`src/rtl/rhd_cmd_engine.sv`:
```
// RHD headstage command engine: responder side of the start -> busy/done handshake.
// Each accepted command streams a fixed list of 16-bit SPI words (CS/SCLK/MOSI),
// captures MISO per word, emits convert results as samples, then pulses done.
module rhd_cmd_engine #(
    parameter int unsigned NUM_CH      = 32,
    parameter int unsigned HALF_PERIOD = 2,
    parameter int unsigned CS_GAP      = 4
) (
    input  logic        clk,
    input  logic        rstn,
    input  logic        config_start,
    input  logic        record_start,
    input  logic        zcheck_start,
    input  logic [5:0]  zcheck_channel,
    output logic        busy,
    output logic        done,
    output logic        CS,
    output logic        SCLK,
    output logic        MOSI,
    input  logic        MISO,
    output logic [15:0] sample_data,
    output logic [5:0]  sample_channel,
    output logic        sample_valid
);

    // One phase counter serves both the SCLK half-period and the CS gap.
    localparam int unsigned PH_MAX = (HALF_PERIOD > CS_GAP) ? HALF_PERIOD : CS_GAP;
    localparam int unsigned PH_W   = (PH_MAX > 1) ? $clog2(PH_MAX) : 1;
    localparam logic [PH_W-1:0] HP_LAST  = PH_W'(HALF_PERIOD - 1);
    localparam logic [PH_W-1:0] GAP_LAST = PH_W'(CS_GAP - 1);

    localparam logic [15:0] READ_40   = {2'b11, 6'd40, 8'h00};
    localparam logic [15:0] CALIBRATE = 16'h5500;

    typedef enum logic [1:0] {StIdle, StShift, StGap, StDone} state_e;
    typedef enum logic [1:0] {CmdConfig, CmdZcheck, CmdRecord} cmd_e;

    state_e          state_q, state_d;
    cmd_e            cmd_q, cmd_d;
    cmd_e            new_cmd;
    logic [5:0]      zch_q, zch_d;
    logic [6:0]      word_q, word_d;
    logic [3:0]      bit_q, bit_d;
    logic [PH_W-1:0] phase_q, phase_d;
    logic [15:0]     tx_q, tx_d;
    logic [15:0]     rx_q, rx_d;
    logic            cs_q, cs_d;
    logic            sclk_q, sclk_d;
    logic            mosi_q, mosi_d;
    logic            busy_q, busy_d;
    logic            done_q, done_d;
    logic            sv_q, sv_d;
    logic [15:0]     sdata_q, sdata_d;
    logic [5:0]      sch_q, sch_d;
    logic            start_any;
    logic [15:0]     first_word;
    logic [15:0]     next_word;

    // Config register init values for registers 0..7.
    function automatic logic [7:0] cfg_val(input logic [2:0] r);
        logic [7:0] v;
        case (r)
            3'd0:    v = 8'hDE;
            3'd1:    v = 8'h20;
            3'd2:    v = 8'h28;
            3'd4:    v = 8'h80;
            default: v = 8'h00;
        endcase
        return v;
    endfunction

    // Index of the final word of each command sequence.
    function automatic logic [6:0] last_word(input cmd_e cmd);
        logic [6:0] n;
        case (cmd)
            CmdConfig: n = 7'd17;
            CmdZcheck: n = 7'd2;
            default:   n = 7'(NUM_CH + 1);
        endcase
        return n;
    endfunction

    // SPI word number idx of the given command's sequence.
    function automatic logic [15:0] word_of(input cmd_e cmd, input logic [6:0] idx,
                                            input logic [5:0] ch);
        logic [15:0] w;
        w = 16'h0000;
        case (cmd)
            CmdConfig: begin
                if (idx < 7'd8) begin
                    w = {2'b10, 3'b000, idx[2:0], cfg_val(idx[2:0])};
                end else if (idx == 7'd8) begin
                    w = CALIBRATE;
                end else begin
                    w = READ_40;
                end
            end
            CmdZcheck: w = (idx == 7'd0) ? {2'b10, 6'd7, 2'b00, ch} : READ_40;
            // Words past the channel list are CONVERT(0) flush words.
            default:   w = (32'(idx) < NUM_CH) ? {2'b00, idx[5:0], 8'h00} : 16'h0000;
        endcase
        return w;
    endfunction

    assign start_any  = config_start | zcheck_start | record_start;
    assign new_cmd    = config_start ? CmdConfig : (zcheck_start ? CmdZcheck : CmdRecord);
    assign first_word = word_of(new_cmd, 7'd0, zcheck_channel);
    assign next_word  = word_of(cmd_q, word_q + 7'd1, zch_q);

    // Sequencer next-state: command accept, bit shifting, inter-word gap, done pulse.
    always_comb begin
        state_d = state_q;
        cmd_d   = cmd_q;
        zch_d   = zch_q;
        word_d  = word_q;
        bit_d   = bit_q;
        phase_d = phase_q;
        tx_d    = tx_q;
        rx_d    = rx_q;
        cs_d    = cs_q;
        sclk_d  = sclk_q;
        mosi_d  = mosi_q;
        busy_d  = busy_q;
        done_d  = 1'b0;
        sv_d    = 1'b0;
        sdata_d = sdata_q;
        sch_d   = sch_q;
        unique case (state_q)
            StIdle, StDone: begin
                state_d = StIdle;
                busy_d  = 1'b0;
                // Leaving DONE is the IDLE re-entry point: a start still held here is
                // accepted at once, so busy is low only for the done cycle.
                if (start_any) begin
                    state_d = StShift;
                    cmd_d   = new_cmd;
                    zch_d   = zcheck_channel;
                    word_d  = 7'd0;
                    bit_d   = 4'd15;
                    phase_d = '0;
                    busy_d  = 1'b1;
                    cs_d    = 1'b0;
                    sclk_d  = 1'b0;
                    tx_d    = first_word;
                    mosi_d  = first_word[15];
                end
            end
            StShift: begin
                if (phase_q != HP_LAST) begin
                    phase_d = phase_q + 1'b1;
                end else begin
                    phase_d = '0;
                    if (!sclk_q) begin
                        // Rising SCLK edge: capture MISO MSB first.
                        sclk_d = 1'b1;
                        rx_d   = {rx_q[14:0], MISO};
                    end else begin
                        sclk_d = 1'b0;
                        if (bit_q == 4'd0) begin
                            cs_d    = 1'b1;
                            state_d = StGap;
                            // Record word k carries the result of CONVERT issued in word k-2.
                            if (cmd_q == CmdRecord && word_q >= 7'd2) begin
                                sv_d    = 1'b1;
                                sdata_d = rx_q;
                                sch_d   = 6'(word_q - 7'd2);
                            end
                        end else begin
                            bit_d  = bit_q - 4'd1;
                            tx_d   = {tx_q[14:0], tx_q[15]};
                            mosi_d = tx_q[14];
                        end
                    end
                end
            end
            StGap: begin
                if (phase_q != GAP_LAST) begin
                    phase_d = phase_q + 1'b1;
                end else begin
                    phase_d = '0;
                    if (word_q == last_word(cmd_q)) begin
                        state_d = StDone;
                        busy_d  = 1'b0;
                        done_d  = 1'b1;
                    end else begin
                        state_d = StShift;
                        word_d  = word_q + 7'd1;
                        bit_d   = 4'd15;
                        cs_d    = 1'b0;
                        tx_d    = next_word;
                        mosi_d  = next_word[15];
                    end
                end
            end
            default: state_d = StIdle;
        endcase
    end

    // State and registered outputs; reset aborts any sequence in flight.
    always_ff @(posedge clk or negedge rstn) begin
        if (!rstn) begin
            state_q <= StIdle;
            cmd_q   <= CmdConfig;
            zch_q   <= 6'd0;
            word_q  <= 7'd0;
            bit_q   <= 4'd0;
            phase_q <= '0;
            tx_q    <= 16'h0000;
            rx_q    <= 16'h0000;
            cs_q    <= 1'b1;
            sclk_q  <= 1'b0;
            mosi_q  <= 1'b0;
            busy_q  <= 1'b0;
            done_q  <= 1'b0;
            sv_q    <= 1'b0;
            sdata_q <= 16'h0000;
            sch_q   <= 6'd0;
        end else begin
            state_q <= state_d;
            cmd_q   <= cmd_d;
            zch_q   <= zch_d;
            word_q  <= word_d;
            bit_q   <= bit_d;
            phase_q <= phase_d;
            tx_q    <= tx_d;
            rx_q    <= rx_d;
            cs_q    <= cs_d;
            sclk_q  <= sclk_d;
            mosi_q  <= mosi_d;
            busy_q  <= busy_d;
            done_q  <= done_d;
            sv_q    <= sv_d;
            sdata_q <= sdata_d;
            sch_q   <= sch_d;
        end
    end

    assign busy           = busy_q;
    assign done           = done_q;
    assign CS             = cs_q;
    assign SCLK           = sclk_q;
    assign MOSI           = mosi_q;
    assign sample_valid   = sv_q;
    assign sample_data    = sdata_q;
    assign sample_channel = sch_q;

endmodule

```
`config.mk`:
```
export PLATFORM = ihp-sg13g2
export DESIGN_NAME = rhd_cmd_engine
export DESIGN_NICKNAME = d
export VERILOG_FILES = /design/src/rtl/rhd_cmd_engine.sv
export SDC_FILE = /design/constraint.sdc
export NUM_CORES = 1
export LEC_CHECK = 0
export BUFFER_PORTS_ARGS = -buffer_cell sg13g2_buf_2
export CAP_MARGIN = 10
export CORE_MARGIN = 24
export CORE_UTILIZATION = 40
export DETAILED_ROUTE_END_ITERATION = 16
export PLACE_DENSITY = 0.65
export SLEW_MARGIN = 20
export SYNTH_ARGS = -nofsm -noshare
export SYNTH_HDL_FRONTEND = slang
export SYNTH_SLANG_ARGS = --single-unit
```
`constraint.sdc`:
```
create_clock -name clk -period 1.4 [get_ports clk]
set_clock_uncertainty 0.2 [all_clocks]
set_input_delay 0.14 -clock clk [delete_from_list [all_inputs] [get_ports clk]]
set_output_delay 0.14 -clock clk [all_outputs]
set_load 0.05 [all_outputs]
```
## Word-level counts from Yosys, hierarchy flattened

Cells that the tools add are included.

- Register bits: 83
- Input port bits: 12
- Output and inout port bits: 28
- Word-level logic and storage cells: 137

- $add $sub $neg: 4
- Order comparisons: 3
- Eq/ne operators: 21
- Multiplexer cells: 70
- Bitwise operators: 4
- Reductions and logical operators: 19

Operator list:

| cell | number |
|---|---|
| 16-bit 2-to-1 mux | 8 |
| 16-bit one-hot mux with 2 select lines | 2 |
| 16-bit one-hot mux with 3 select lines | 1 |
| 7-bit 2-to-1 mux | 5 |
| 8-bit one-hot mux with 4 select lines | 1 |
| 1-bit 2-to-1 mux | 26 |
| 4-bit 2-to-1 mux | 6 |
| 2-bit 2-to-1 mux | 10 |
| 2-bit inequality test (second input constant) | 9 |
| 15-bit 2-to-1 mux | 1 |
| 14-bit 2-to-1 mux | 1 |
| 7-bit one-hot mux with 2 select lines | 1 |
| 2-bit one-hot mux with 3 select lines | 2 |
| 4-bit one-hot mux with 3 select lines | 1 |
| 6-bit one-hot mux with 2 select lines | 1 |
| 6-bit AND reduction | 2 |
| 3-bit AND reduction | 3 |
| 4-bit AND reduction | 2 |
| 7-bit by 1-bit adder with 7-bit output (second input constant) | 1 |
| 7-bit by 4-bit == test with 1-bit output (second input constant) | 1 |
| 7-bit == test | 1 |
| 7-bit by 2-bit >= comparator with 1-bit output (second input constant) | 1 |
| 7-bit logical NOT | 1 |
| 7-bit by 4-bit < comparator with 1-bit output (second input constant) | 1 |
| 22 further kinds | 33 |

## Logic depth before layout (Yosys ltp)

Gate-level depths: netlist of the first run.

- Depth after elaboration: 8
- Mapped depth: 9
- Depth with buffers taken out: 6

## Worst setup path before layout of the first run

OpenSTA, ideal clock, no wires.

- Path type: register to register
- Start: register word_q[0]
- End: register sdata_q[10], in the netlist sample_data[10]
- Library setup time: 123 ps
- Arrival: 1210 ps
- Data required time: 1077 ps
- Setup slack: -133 ps
- Cell stages (with the launch flop): 9
- Buffers on the path: 3
- Period minus slack after synthesis: 1533 ps
- Cells stage by stage: dfrbpq_1 > buf_8 > nand4_1 > nor2_1 > a21oi_1 > o21ai_1 > buf_8 > buf_16 > mux2_1

- Longest elaborated chain between the ends: 3

RTL lines:

| item | line | RTL |
|---|---|---|
| start: declaration | 42 | `logic [6:0] word_q, word_d;` |
| start signal: assignment | 222 | `word_q <= word_d;` |
| 7-bit by 2-bit >= comparator with 1-bit output | 163 | `if (cmd_q == CmdRecord && word_q >= 7'd2) begin` |
| 1-bit logical AND | 163 |  |
| 5-bit AND reduction (no line) | n/a |  |
| end signal: assignment | 233 | `sdata_q <= sdata_d;` |
| end: declaration | 53 | `logic [15:0] sdata_q, sdata_d;` |

No other way between the ends.
A chain may end at the register's enable or synchronous reset.

## Worst setup path in the final report of the first run

- Start: register word_q[3]
- End: register tx_q[11]

- Longest elaborated chain between the ends: 8
- Elaborated cells between the ends (all ways): 16
- Those cells by class: add/sub (1); order compare (2); eq/ne (3); mux (8); reduce/logical (2)

RTL lines:

| item | line | RTL |
|---|---|---|
| parallel branches: the longest is 8 deep, another holds 7-bit by 1-bit adder with 7-bit output | n/a |  |
| end signal: assignment | 225 | `tx_q <= tx_d;` |
| end: declaration | 45 | `logic [15:0] tx_q, tx_d;` |

Several ways; the timed one is not identified. The select of a mux whose other input is x is not followed.

==> results of run 1 <==
-- area by class of cell --
type                            instances  area [µm²]
Multi-Input combinational cell        278        3220
Clock inverter                         14        76.2
Timing Repair Buffer                  216        2150
Inverter                               20         109
Fill cell                             956        8060
Clock buffer                           17         392
Sequential cell                        82        4030
-- through the flow --
| step | instance area [µm²] | setup TNS, ns | utilization |
|---|---|---|---|
| after global placement | 8660 | -1.87 | 0.480 |
| after floorplan | 7540 | -1.52 | - |
| final | 9980 | -1.94 | 0.553 |
| after CTS | 9490 | -1.47 | 0.526 |
| after detailed placement | 8660 | -3.45 | 0.480 |
| after global routing | 9980 | -5.56 | 0.553 |
-- worst max-delay path, delay by kind of cell, from the launching register on --
family / cells / cell delay [ns]
AOI/OAI and AO/OA: 1 / 0.13
buffers and inverters: 3 / 0.32
DFF: 1 / 0.21
and+or+nand+nor: 5 / 0.53
-- synthesized netlist by cell type --
cell / count
nor2_2: 2
buf_2: 6
nand3b_1: 5
buf_16: 1
or2_1: 6
buf_4: 1
nor2b_1: 5
nor2b_2: 1
inv_1: 20
and2_1: 10
nor4_2: 1
a22oi_1: 13
a221oi_1: 8
or4_1: 3
buf_8: 5
dfrbpq_1: 82
nand3_1: 14
nand4_1: 3
and4_1: 3
a21o_1: 4
xor2_1: 1
and3_1: 4
xnor2_1: 6
nor2_1: 30
o21ai_1: 34
nand2_1: 35
nand2b_1: 7
or3_1: 2
nor3_1: 14
mux2_1: 45
nor4_1: 4
buf_1: 12
a21oi_1: 18
-- cell families after synthesis --
family,after synthesis,share of synthesized area
xor+xnor,7,0.0136
simple gates,149,0.179
compound gates,77,0.104
mux,45,0.109
buf+inv,45,0.0572
flops,82,0.537
-- sequential cells by signal, summed over array words and instances, names as in the netlist --
| name | cells |
|---|---|
| zch_q | 6 |
| state_q | 2 |
| rx_q | 16 |
| done | 1 |
| sample_valid | 1 |
| word_q | 7 |
| MOSI | 1 |
| sample_data | 16 |
| SCLK | 1 |
| bit_q | 4 |
| tx_q | 15 |
| busy | 1 |
| sample_channel | 6 |
| CS | 1 |
| phase_q | 2 |
| cmd_q | 2 |
-- power breakdown --
group	internal (mW)	switching [mW]
registers	4.10	0.281
clock network	0.891	0.667
logic	1.10	0.964
-- what timing repair did --
item,4_1_cts,5_1_grt
pin swaps,16,38
gates resized for setup,21,56
endpoints found under the hold margin,17,0
hold buffers,11,0
endpoints found under the setup margin,51,69
setup buffers,11,26
-- final timing paths --
path / start / end / slack (ns) / depth (start not counted)
setup / recovery: word_q[3]$_DFFE_PN0P_ / tx_q[11]$_DFFE_PN0P_ / -0.1 / 9
hold / removal: record_start / phase_q[0]$_DFFE_PN0P_ / 0.05 / 6
setup reg to reg: word_q[3]$_DFFE_PN0P_ / tx_q[11]$_DFFE_PN0P_ / -0.1 / 9
hold reg to reg: sample_channel[4]$_DFFE_PN0P_ / sample_channel[4]$_DFFE_PN0P_ / 0.09 / 2
max in group asynchronous: rstn / tx_q[10]$_DFFE_PN0P_ / 0.36 / 4
min in group asynchronous: rstn / rx_q[7]$_DFFE_PN0P_ / 0.23 / 2
-- metal layers --
metal / vias up / part of all wire / track usage
Metal5: - / 0 / 0
Metal4: 0 / 0.043 / 0.00146
Metal3: 119 / 0.45 / 0.102
Metal2: 1703 / 0.51 / 0.151
Metal1: 1929 / - / -
==> impl_metrics.env, run 1 <==
export IMPL_status="finished, violations left"
export IMPL_violations="fanout limit, setup timing"
export IMPL_cts_tree="built"
export IMPL_yosys_area_top_type="dfrbpq_1"
export IMPL_drt_wl_total_um=15800
export IMPL_drt_initial_drc_count=229
export IMPL_first_global_vias=3790
export IMPL_diodes=0
export IMPL_ioPinCount=40
export IMPL_dp_slack_ns=-0.128
export IMPL_max_freq_ghz=0.667
export IMPL_h_tree_depth=4
export IMPL_irDropWorstVdd_v=0.00998
export IMPL_die_w_um=185
export IMPL_clk_pin_slew_ns=0.04
export IMPL_worstPathRequired_ns=1.42
export IMPL_dp_hpwl_um=11800
export IMPL_synth_area_mm2=0.00748
export IMPL_syn_avg_cell_area_um2=18.5
export IMPL_clock_sinks=82
export IMPL_crit_top_cell="buf_2"
export IMPL_track_usage=0.0622
export IMPL_power_density_mw_per_mm2=802
export IMPL_yosys_area_top_type_share=0.537
export IMPL_synth_distinct_cells=33
export IMPL_initial_utilization=0.415
export IMPL_hold_path_class="in2reg"
export IMPL_layout_common_cells="buf_1, dfrbpq_1, buf_2"
export IMPL_dpl_cell_count=549
export IMPL_cap_viol_max_count=0
export IMPL_wl_metal4_um=676
export IMPL_cp_max_fo=6
export IMPL_cts_root_buf="buf_4"
export IMPL_rsz0062_at_grt="yes"
export IMPL_drive_gt1_frac=0.252
export IMPL_power_leakage_nw=579
export IMPL_critPathCaptureType="register"
export IMPL_num_nets_final=627
export IMPL_fin_cells=627
export IMPL_setup_violations=43
export IMPL_clock_path_buffers=2
export IMPL_antenna_found_initial=0
export IMPL_start_kind="register"
export IMPL_clock_latency_ns=0.33
export IMPL_power_mw=8.00
export IMPL_overflow=0
export IMPL_slowest_stage="dfrbpq_2"
export IMPL_yosysSeqAreaShare=0.537
export IMPL_synth_seq_cells=82
export IMPL_finalHoldViolCount=0
export IMPL_grt_max_degree=17
export IMPL_holdWs_ns=0.0457
export IMPL_port_buffers=39
export IMPL_dr_pass1_iters=4
export IMPL_worstMarginPinSlew_ns=0.239
export IMPL_postRouteAntennaNets=0
export IMPL_areaGrowthSynthToFinish_pct=33.3
export IMPL_fin_crit_ns=1.50
export IMPL_route_metal3_wl_um=7050
export IMPL_worstPathArrival_ns=1.52
export IMPL_critPathMaxStageDelay_ns=0.21
export IMPL_syn_inst=405
export IMPL_routedWlPerCell_um=25.1
export IMPL_maxSlewHeadroom=0.905
export IMPL_final_common_cell="buf_1"
export IMPL_fin_ws_ns=-0.0985
export IMPL_finalCritPeriodShare=1.07
export IMPL_vias_per_cell=5.98
export IMPL_yosys_warnings=1
export IMPL_wl_metal2_um=8030
export IMPL_nWellTaps=0
export IMPL_synth_nets=417
export IMPL_num_vias=3751
export IMPL_yosys_top_cells_area="dfrbpq_1, mux2_1, o21ai_1"
export IMPL_grt_pass1_wl_um=24400
export IMPL_num_rows=35
export IMPL_maxSlewViolCount=0
export IMPL_core_area_mm2=0.0180
export IMPL_critical_path_cell_chain="buf_2, nor3_2, buf_1, nand2_2, o21ai_1, buf_2, nor2_1, and3_1, or4_1"
export IMPL_cts_buffers=17
export IMPL_gp_congestion=0.521
export IMPL_critical_path_class="reg2reg"
export IMPL_drc_errors=0
export IMPL_drv_fanout=1
export IMPL_die_area_mm2=0.0341
export IMPL_die_h_um=185
(Power assumes the default switching activity.)
==> run 2, diff against run 1 <==
Settings changed: ABC_AREA set to 1, CTS_BUF_LIST set to sg13g2_buf_16.
==> run 2 against run 1 <==
  * The run still ends with fanout limit, setup timing unresolved
  * Non-clock buffer count decreased by 11
  * Register-to-register slack worse by 0.10 ns
  * Power increased by 44%
  * Cell count rose by 5.3%
  * Flip-flop and latch count unchanged
  * Die area down 2.6%
  * Combinational power grew 96%
  * Setup slack got worse by 0.10 ns
  * Cell area up 1.3%
  * Synthesized cell count increased by 7.9%
  * Sequential share of layout area fell by 0.58 points
  * Core utilization grew 3.4 points
==> impl_metrics.env, run 2 <==
export IMPL_max_freq_ghz=0.626
export IMPL_dpl_cell_count=593
export IMPL_grt_max_degree=17
export IMPL_port_buffers=39
export IMPL_track_usage=0.0631
export IMPL_cts_buffers=17
export IMPL_die_area_mm2=0.0332
export IMPL_antenna_found_initial=0
export IMPL_cts_root_buf="buf_16"
export IMPL_setup_violations=51
export IMPL_drc_errors=0
export IMPL_final_common_cell="buf_1"
export IMPL_core_area_mm2=0.0172
export IMPL_critical_path_cell_chain="buf_2, buf_2, inv_2, nand2_2, o21ai_1, nand3_1, buf_1, nand3_1, nor2_2, buf_8, buf_1, o21ai_1"
export IMPL_drt_initial_drc_count=208
export IMPL_yosys_top_cells_area="dfrbpq_1, o21ai_1, nand2_1"
export IMPL_cts_tree="built"
export IMPL_critPathCaptureType="register"
export IMPL_r2r_start="word_q[1]$_DFFE_PN0P_"
export IMPL_maxSlewViolCount=0
export IMPL_overflow=0
export IMPL_clock_path_buffers=2
export IMPL_multi_input_area_mm2=0.00279
export IMPL_synth_most_common_cell="dfrbpq_1"
export IMPL_status="finished, violations left"
export IMPL_first_global_vias=3872
export IMPL_yosysSeqAreaShare=0.557
export IMPL_hold_path_class="in2reg"
export IMPL_drive_gt1_frac=0.283
export IMPL_start_kind="register"
export IMPL_power_density_mw_per_mm2=1140
export IMPL_critical_path_top_delay_family="buffers and inverters"
export IMPL_cp_max_fo=7
export IMPL_highest_layer="Metal5"
export IMPL_worstMarginPinSlew_ns=0.253
export IMPL_syn_inst=437
export IMPL_maxSlewHeadroom=0.899
export IMPL_routedWlPerCell_um=23.4
export IMPL_fin_crit_ns=1.60
export IMPL_h_tree_depth=4
export IMPL_grt_pass1_wl_um=24100
export IMPL_gp_congestion=0.510
export IMPL_nWellTaps=0
export IMPL_wl_metal4_um=559
export IMPL_rsz0062_at_grt="yes"
export IMPL_drt_wl_total_um=15500
export IMPL_critPathMaxStageDelay_ns=0.19
export IMPL_clock_latency_ns=0.22
export IMPL_areaGrowthSynthToFinish_pct=40.0
export IMPL_fin_ws_ns=-0.199
export IMPL_yosys_area_top_type_share=0.557
export IMPL_layout_common_cells="buf_1, dfrbpq_1, inv_1"
export IMPL_worstPathRequired_ns=1.28
export IMPL_synth_seq_cells=82
export IMPL_slowest_stage="dfrbpq_2"
export IMPL_fin_cells=660
export IMPL_initial_utilization=0.419
export IMPL_vias_per_cell=5.73
export IMPL_diodes=0
export IMPL_dp_hpwl_um=10700
export IMPL_synth_main_ff_cell="dfrbpq_1"
export IMPL_violations="fanout limit, setup timing"
export IMPL_finalCritPeriodShare=1.14
export IMPL_seq_area_mm2=0.00403
export IMPL_power_mw=11.5
export IMPL_fillCellCount=916
export IMPL_holdWs_ns=0.0192
export IMPL_path_buf_inv=6
export IMPL_clock_sinks=82
export IMPL_synth_distinct_cells=30
export IMPL_die_w_um=182
export IMPL_cap_viol_max_count=0
export IMPL_ioPinCount=40
export IMPL_num_rows=34
export IMPL_yosys_area_top_type="dfrbpq_1"
export IMPL_postRouteAntennaNets=0
export IMPL_drv_fanout=1
export IMPL_yosys_top_cells_count="dfrbpq_1, nand2_1, inv_1, o21ai_1, nor2_1"
export IMPL_finalHoldViolCount=0
export IMPL_route_metal3_wl_um=6400
export IMPL_yosys_warnings=1
export IMPL_synth_nets=449
export IMPL_die_h_um=182
export IMPL_worstPathArrival_ns=1.48
export IMPL_critical_path_class="reg2reg"
export IMPL_power_leakage_nw=522
export IMPL_wl_metal2_um=8460
export IMPL_irDropWorstVdd_v=0.0265
export IMPL_syn_avg_cell_area_um2=16.5
export IMPL_clk_pin_slew_ns=0.03
export IMPL_cp_startpoint="word_q[1]$_DFFE_PN0P_"
export IMPL_hold_start="zcheck_start"
export IMPL_num_nets_final=659
export IMPL_synth_area_mm2=0.00722
export IMPL_dr_pass1_iters=4
export IMPL_num_vias=3785
[run 2: cell count changes after synthesis, sizes merged, moves of 8 or more]
cell / previous run / this run
and2: 10 / 2
inv: 20 / 59
buf: 25 / 14
nand2: 35 / 88
o21ai: 34 / 55
mux2: 45 / 8
[run 2: per-layer routing]
metal,GRT usage,up-vias
Metal1,-,1939
Metal2,0.162,1748
Metal3,0.0972,95
Metal4,0.000670,3
Metal5,0,-
[run 2: worst register-to-register path: stages (launching register included)]
cell      delay (ns)
dfrbpq_2        0.19
buf_2           0.08
buf_2           0.08
inv_2           0.04
nand2_2         0.05
o21ai_1         0.12
nand3_1         0.17
buf_1           0.11
nand3_1         0.08
nor2_2          0.09
buf_8           0.10
buf_1           0.07
o21ai_1         0.08
[run 2: timing repair]
item / 4_1_cts / 5_1_grt
gates resized for setup: 54 / 46
endpoints found under the hold margin: 8 / 0
setup endpoints to repair: 67 / 70
pin swaps: 18 / 27
hold buffers: 7 / 0
setup buffers: 32 / 11
[run 2: through the flow]
step / area (µm²) / TNS, ns / worst slack, ns / util
2_1_floorplan: 7300 / -3.95 / -0.177 / -
3_3_place_gp: 8400 / -2.57 / -0.0864 / 0.488
3_5_place_dp: 8400 / -6.04 / -0.143 / 0.488
4_1_cts: 9910 / -6.24 / -0.161 / 0.576
5_1_grt: 10100 / -13.26 / -0.297 / 0.587
6_report: 10100 / -7.00 / -0.199 / 0.587
[run 2: worst paths after layout]
path,depth (start not counted),slack (ns),to
max,12,-0.20,word_q[3]$_DFFE_PN0P_
min,5,0.02,cmd_q[1]$_DFFE_PN0P_
max reg2reg,12,-0.20,word_q[3]$_DFFE_PN0P_
min reg2reg,2,0.08,sample_data[8]$_DFFE_PN0P_
max in group asynchronous,3,0.60,tx_q[10]$_DFFE_PN0P_
min in group asynchronous,2,0.06,done$_DFF_PN0_
[run 2: power by group]
| group | switching [mW] | internal [mW] | total [mW] |
|---|---|---|---|
| Combinational | 2.26 | 1.78 | 4.03 |
| Clock | 0.796 | 1.78 | 2.58 |
| Sequential | 0.353 | 4.54 | 4.89 |
[run 2: cell families after synthesis]
kind of cell    after synthesis  share of synthesized area
xor+xnor                      8                     0.0161
flops                        82                      0.557
buf+inv                      73                     0.0837
simple gates                177                      0.206
mux                           8                     0.0201
compound gates               89                      0.118
[run 2: cell type report]
class	instances	area share
Sequential cell	82	0.398
Multi-Input combinational cell	282	0.276
Timing Repair Buffer	205	0.206
Clock buffer	17	0.0763
Inverter	59	0.0352
Clock inverter	15	0.00808
==> run 3, diff against run 2 <==
Settings changed: CORE_UTILIZATION 40 to 45, PLACE_DENSITY 0.65 to 0.72.
==> run 3 against run 2 <==
  * Critical endpoint is now tx_q[13]$_DFFE_PN0P_
  * Sequential share of layout area decreased by 0.62 points
  * Largest cell class unchanged
  * The flow still finishes with violations (fanout limit, setup timing)
  * Setup slack got worse by 0.046 ns
  * Cell count decreased by 0.45%
==> impl_metrics.env, run 3 (synthesis results as in run 2) <==
export IMPL_antenna_found_initial=0
export IMPL_fin_area_mm2=0.0103
export IMPL_max_freq_ghz=0.608
export IMPL_die_h_um=175
export IMPL_dpl_instance_area_mm2=0.00845
export IMPL_worstPathRequired_ns=1.28
export IMPL_finalCritPeriodShare=1.17
export IMPL_h_tree_depth=4
export IMPL_areaGrowthSynthToFinish_pct=42.3
export IMPL_critPathCaptureType="register"
export IMPL_drt_wl_total_um=15700
export IMPL_power_density_mw_per_mm2=1140
export IMPL_holdPathStages=5
export IMPL_violations="fanout limit, setup timing"
export IMPL_num_rows=32
export IMPL_final_common_cell="buf_1"
export IMPL_layout_common_cells="buf_1, dfrbpq_1, buf_2"
export IMPL_maxSlewViolCount=0
export IMPL_irDropWorstVdd_v=0.0198
export IMPL_rsz0062_at_grt="yes"
export IMPL_grt_max_degree=17
export IMPL_drt_initial_drc_count=231
export IMPL_clock_path_buffers=2
export IMPL_vias_per_cell=5.76
export IMPL_drive_gt1_frac=0.307
export IMPL_hold_start="zcheck_start"
export IMPL_setup_violations=68
export IMPL_ioPinCount=40
export IMPL_overflow=0
export IMPL_die_w_um=175
export IMPL_clock_sinks=82
export IMPL_maxSlewHeadroom=0.917
export IMPL_rr_worst_depth=13
export IMPL_drc_errors=0
export IMPL_grt_pass1_wl_um=24600
export IMPL_fin_ws_ns=-0.245
export IMPL_nWellTaps=0
export IMPL_power_mw=11.7
export IMPL_dr_pass1_iters=4
export IMPL_track_usage=0.0691
export IMPL_power_leakage_nw=405
export IMPL_num_vias=3787
export IMPL_num_nets_final=657
export IMPL_gp_congestion=0.513
export IMPL_rrSetupSlack_ns=-0.24
export IMPL_finalHoldViolCount=0
export IMPL_cts_buffers=17
export IMPL_core_area_mm2=0.0153
export IMPL_final_util=0.672
export IMPL_clk_pin_slew_ns=0.02
export IMPL_cts_tree="built"
export IMPL_status="finished, violations left"
export IMPL_route_metal3_wl_um=6470
export IMPL_wl_metal4_um=821
export IMPL_holdPathEnd="cmd_q[1]$_DFFE_PN0P_"
export IMPL_cp_max_fo=4
export IMPL_postRouteAntennaNets=0
export IMPL_reg2reg_to="tx_q[13]$_DFFE_PN0P_"
export IMPL_holdWs_ns=0.0268
export IMPL_wl_metal2_um=8340
export IMPL_dpl_cell_count=585
export IMPL_fin_crit_ns=1.64
export IMPL_critical_path_class="reg2reg"
export IMPL_fin_cells=657
export IMPL_first_global_vias=3897
export IMPL_start_kind="register"
export IMPL_dp_hpwl_um=10600
export IMPL_clock_latency_ns=0.22
export IMPL_r2r_start="word_q[0]$_DFFE_PN0P_"
export IMPL_drv_fanout=1
export IMPL_die_area_mm2=0.0305
export IMPL_worstMarginPinSlew_ns=0.208
export IMPL_routedWlPerCell_um=23.8
export IMPL_cap_viol_max_count=0
export IMPL_hold_path_class="in2reg"
export IMPL_diodes=0
export IMPL_port_buffers=39
export IMPL_initial_utilization=0.473
export IMPL_cts_root_buf="buf_16"
export IMPL_worstPathArrival_ns=1.53
run 3: changes by cell type in the layout (fill, tap and decap cells not counted), moves of 3 or more:
| cell | change |
|---|---|
| a21oi_1 | +3 |
| a21oi_2 | -3 |
| buf_1 | -15 |
| buf_8 | +7 |
| inv_1 | -3 |
run 3: timing repair:
item / in CTS / in global routing
pin swaps: 13 / 17
resized for setup: 54 / 52
setup buffers: 24 / 19
hold endpoints to repair: 12 / 0
hold buffers: 8 / 0
setup endpoints to repair: 67 / 78
run 3: metal layers:
layer	part of all wire	global-route usage
Metal5	0.0012	0
Metal3	0.41	0.105
Metal2	0.53	0.178
Metal4	0.052	0.000869
run 3: area by class of cell:
| class | instances | area (µm²) |
|---|---|---|
| clock inverters | 14 | 76.2 |
| inverters | 59 | 352 |
| multi-input cells | 282 | 2790 |
| clock buffers | 17 | 771 |
| fillers | 693 | 5000 |
| repair buffers | 203 | 2250 |
| flip-flops and latches | 82 | 4030 |
run 3: report_power, final:
part           switching, mW  total [mW]  internal, mW
sequential             0.364        4.90          4.54
combinational           2.28        4.20          1.92
clock                  0.788        2.57          1.78
run 3: worst max-delay path by stage:
| stage | from | endpoint | slack, ns | depth (start not counted) |
|---|---|---|---|---|
| 3_5_place_dp | word_q[0]$_DFFE_PN0P_ | sample_channel[1]$_DFFE_PN0P_ | -0.20 | 12 |
| 3_3_place_gp | state_q[0]$_DFFE_PN0P_ | word_q[2]$_DFFE_PN0P_ | -0.12 | 12 |
| 2_1_floorplan | word_q[1]$_DFFE_PN0P_ | sample_channel[5]$_DFFE_PN0P_ | -0.18 | 12 |
| 6_report | word_q[0]$_DFFE_PN0P_ | tx_q[13]$_DFFE_PN0P_ | -0.24 | 13 |
| 4_1_cts | word_q[0]$_DFFE_PN0P_ | sample_data[15]$_DFFE_PN0P_ | -0.18 | 13 |
| 5_1_grt | phase_q[0]$_DFFE_PN0P_ | word_q[5]$_DFFE_PN0P_ | -0.30 | 11 |
run 3: per-stage QoR:
stage	TNS, ns	setup WS [ns]
global placement	-2.63	-0.117
global route	-15.39	-0.301
detailed placement	-6.89	-0.195
CTS	-6.71	-0.179
floorplan	-3.95	-0.177
finish	-9.04	-0.245
run 3: worst max-delay path: stages (launching register included):
cell and delay [ns]:
dfrbpq_2 0.18, buf_1 0.08, buf_8 0.08, inv_2 0.03
nand2_2 0.05, nand2b_1 0.09, o21ai_1 0.07, nand3_1 0.17
nand2_2 0.12, buf_1 0.11, nor2_2 0.05, buf_2 0.09
a22oi_1 0.09, nand2_1 0.09
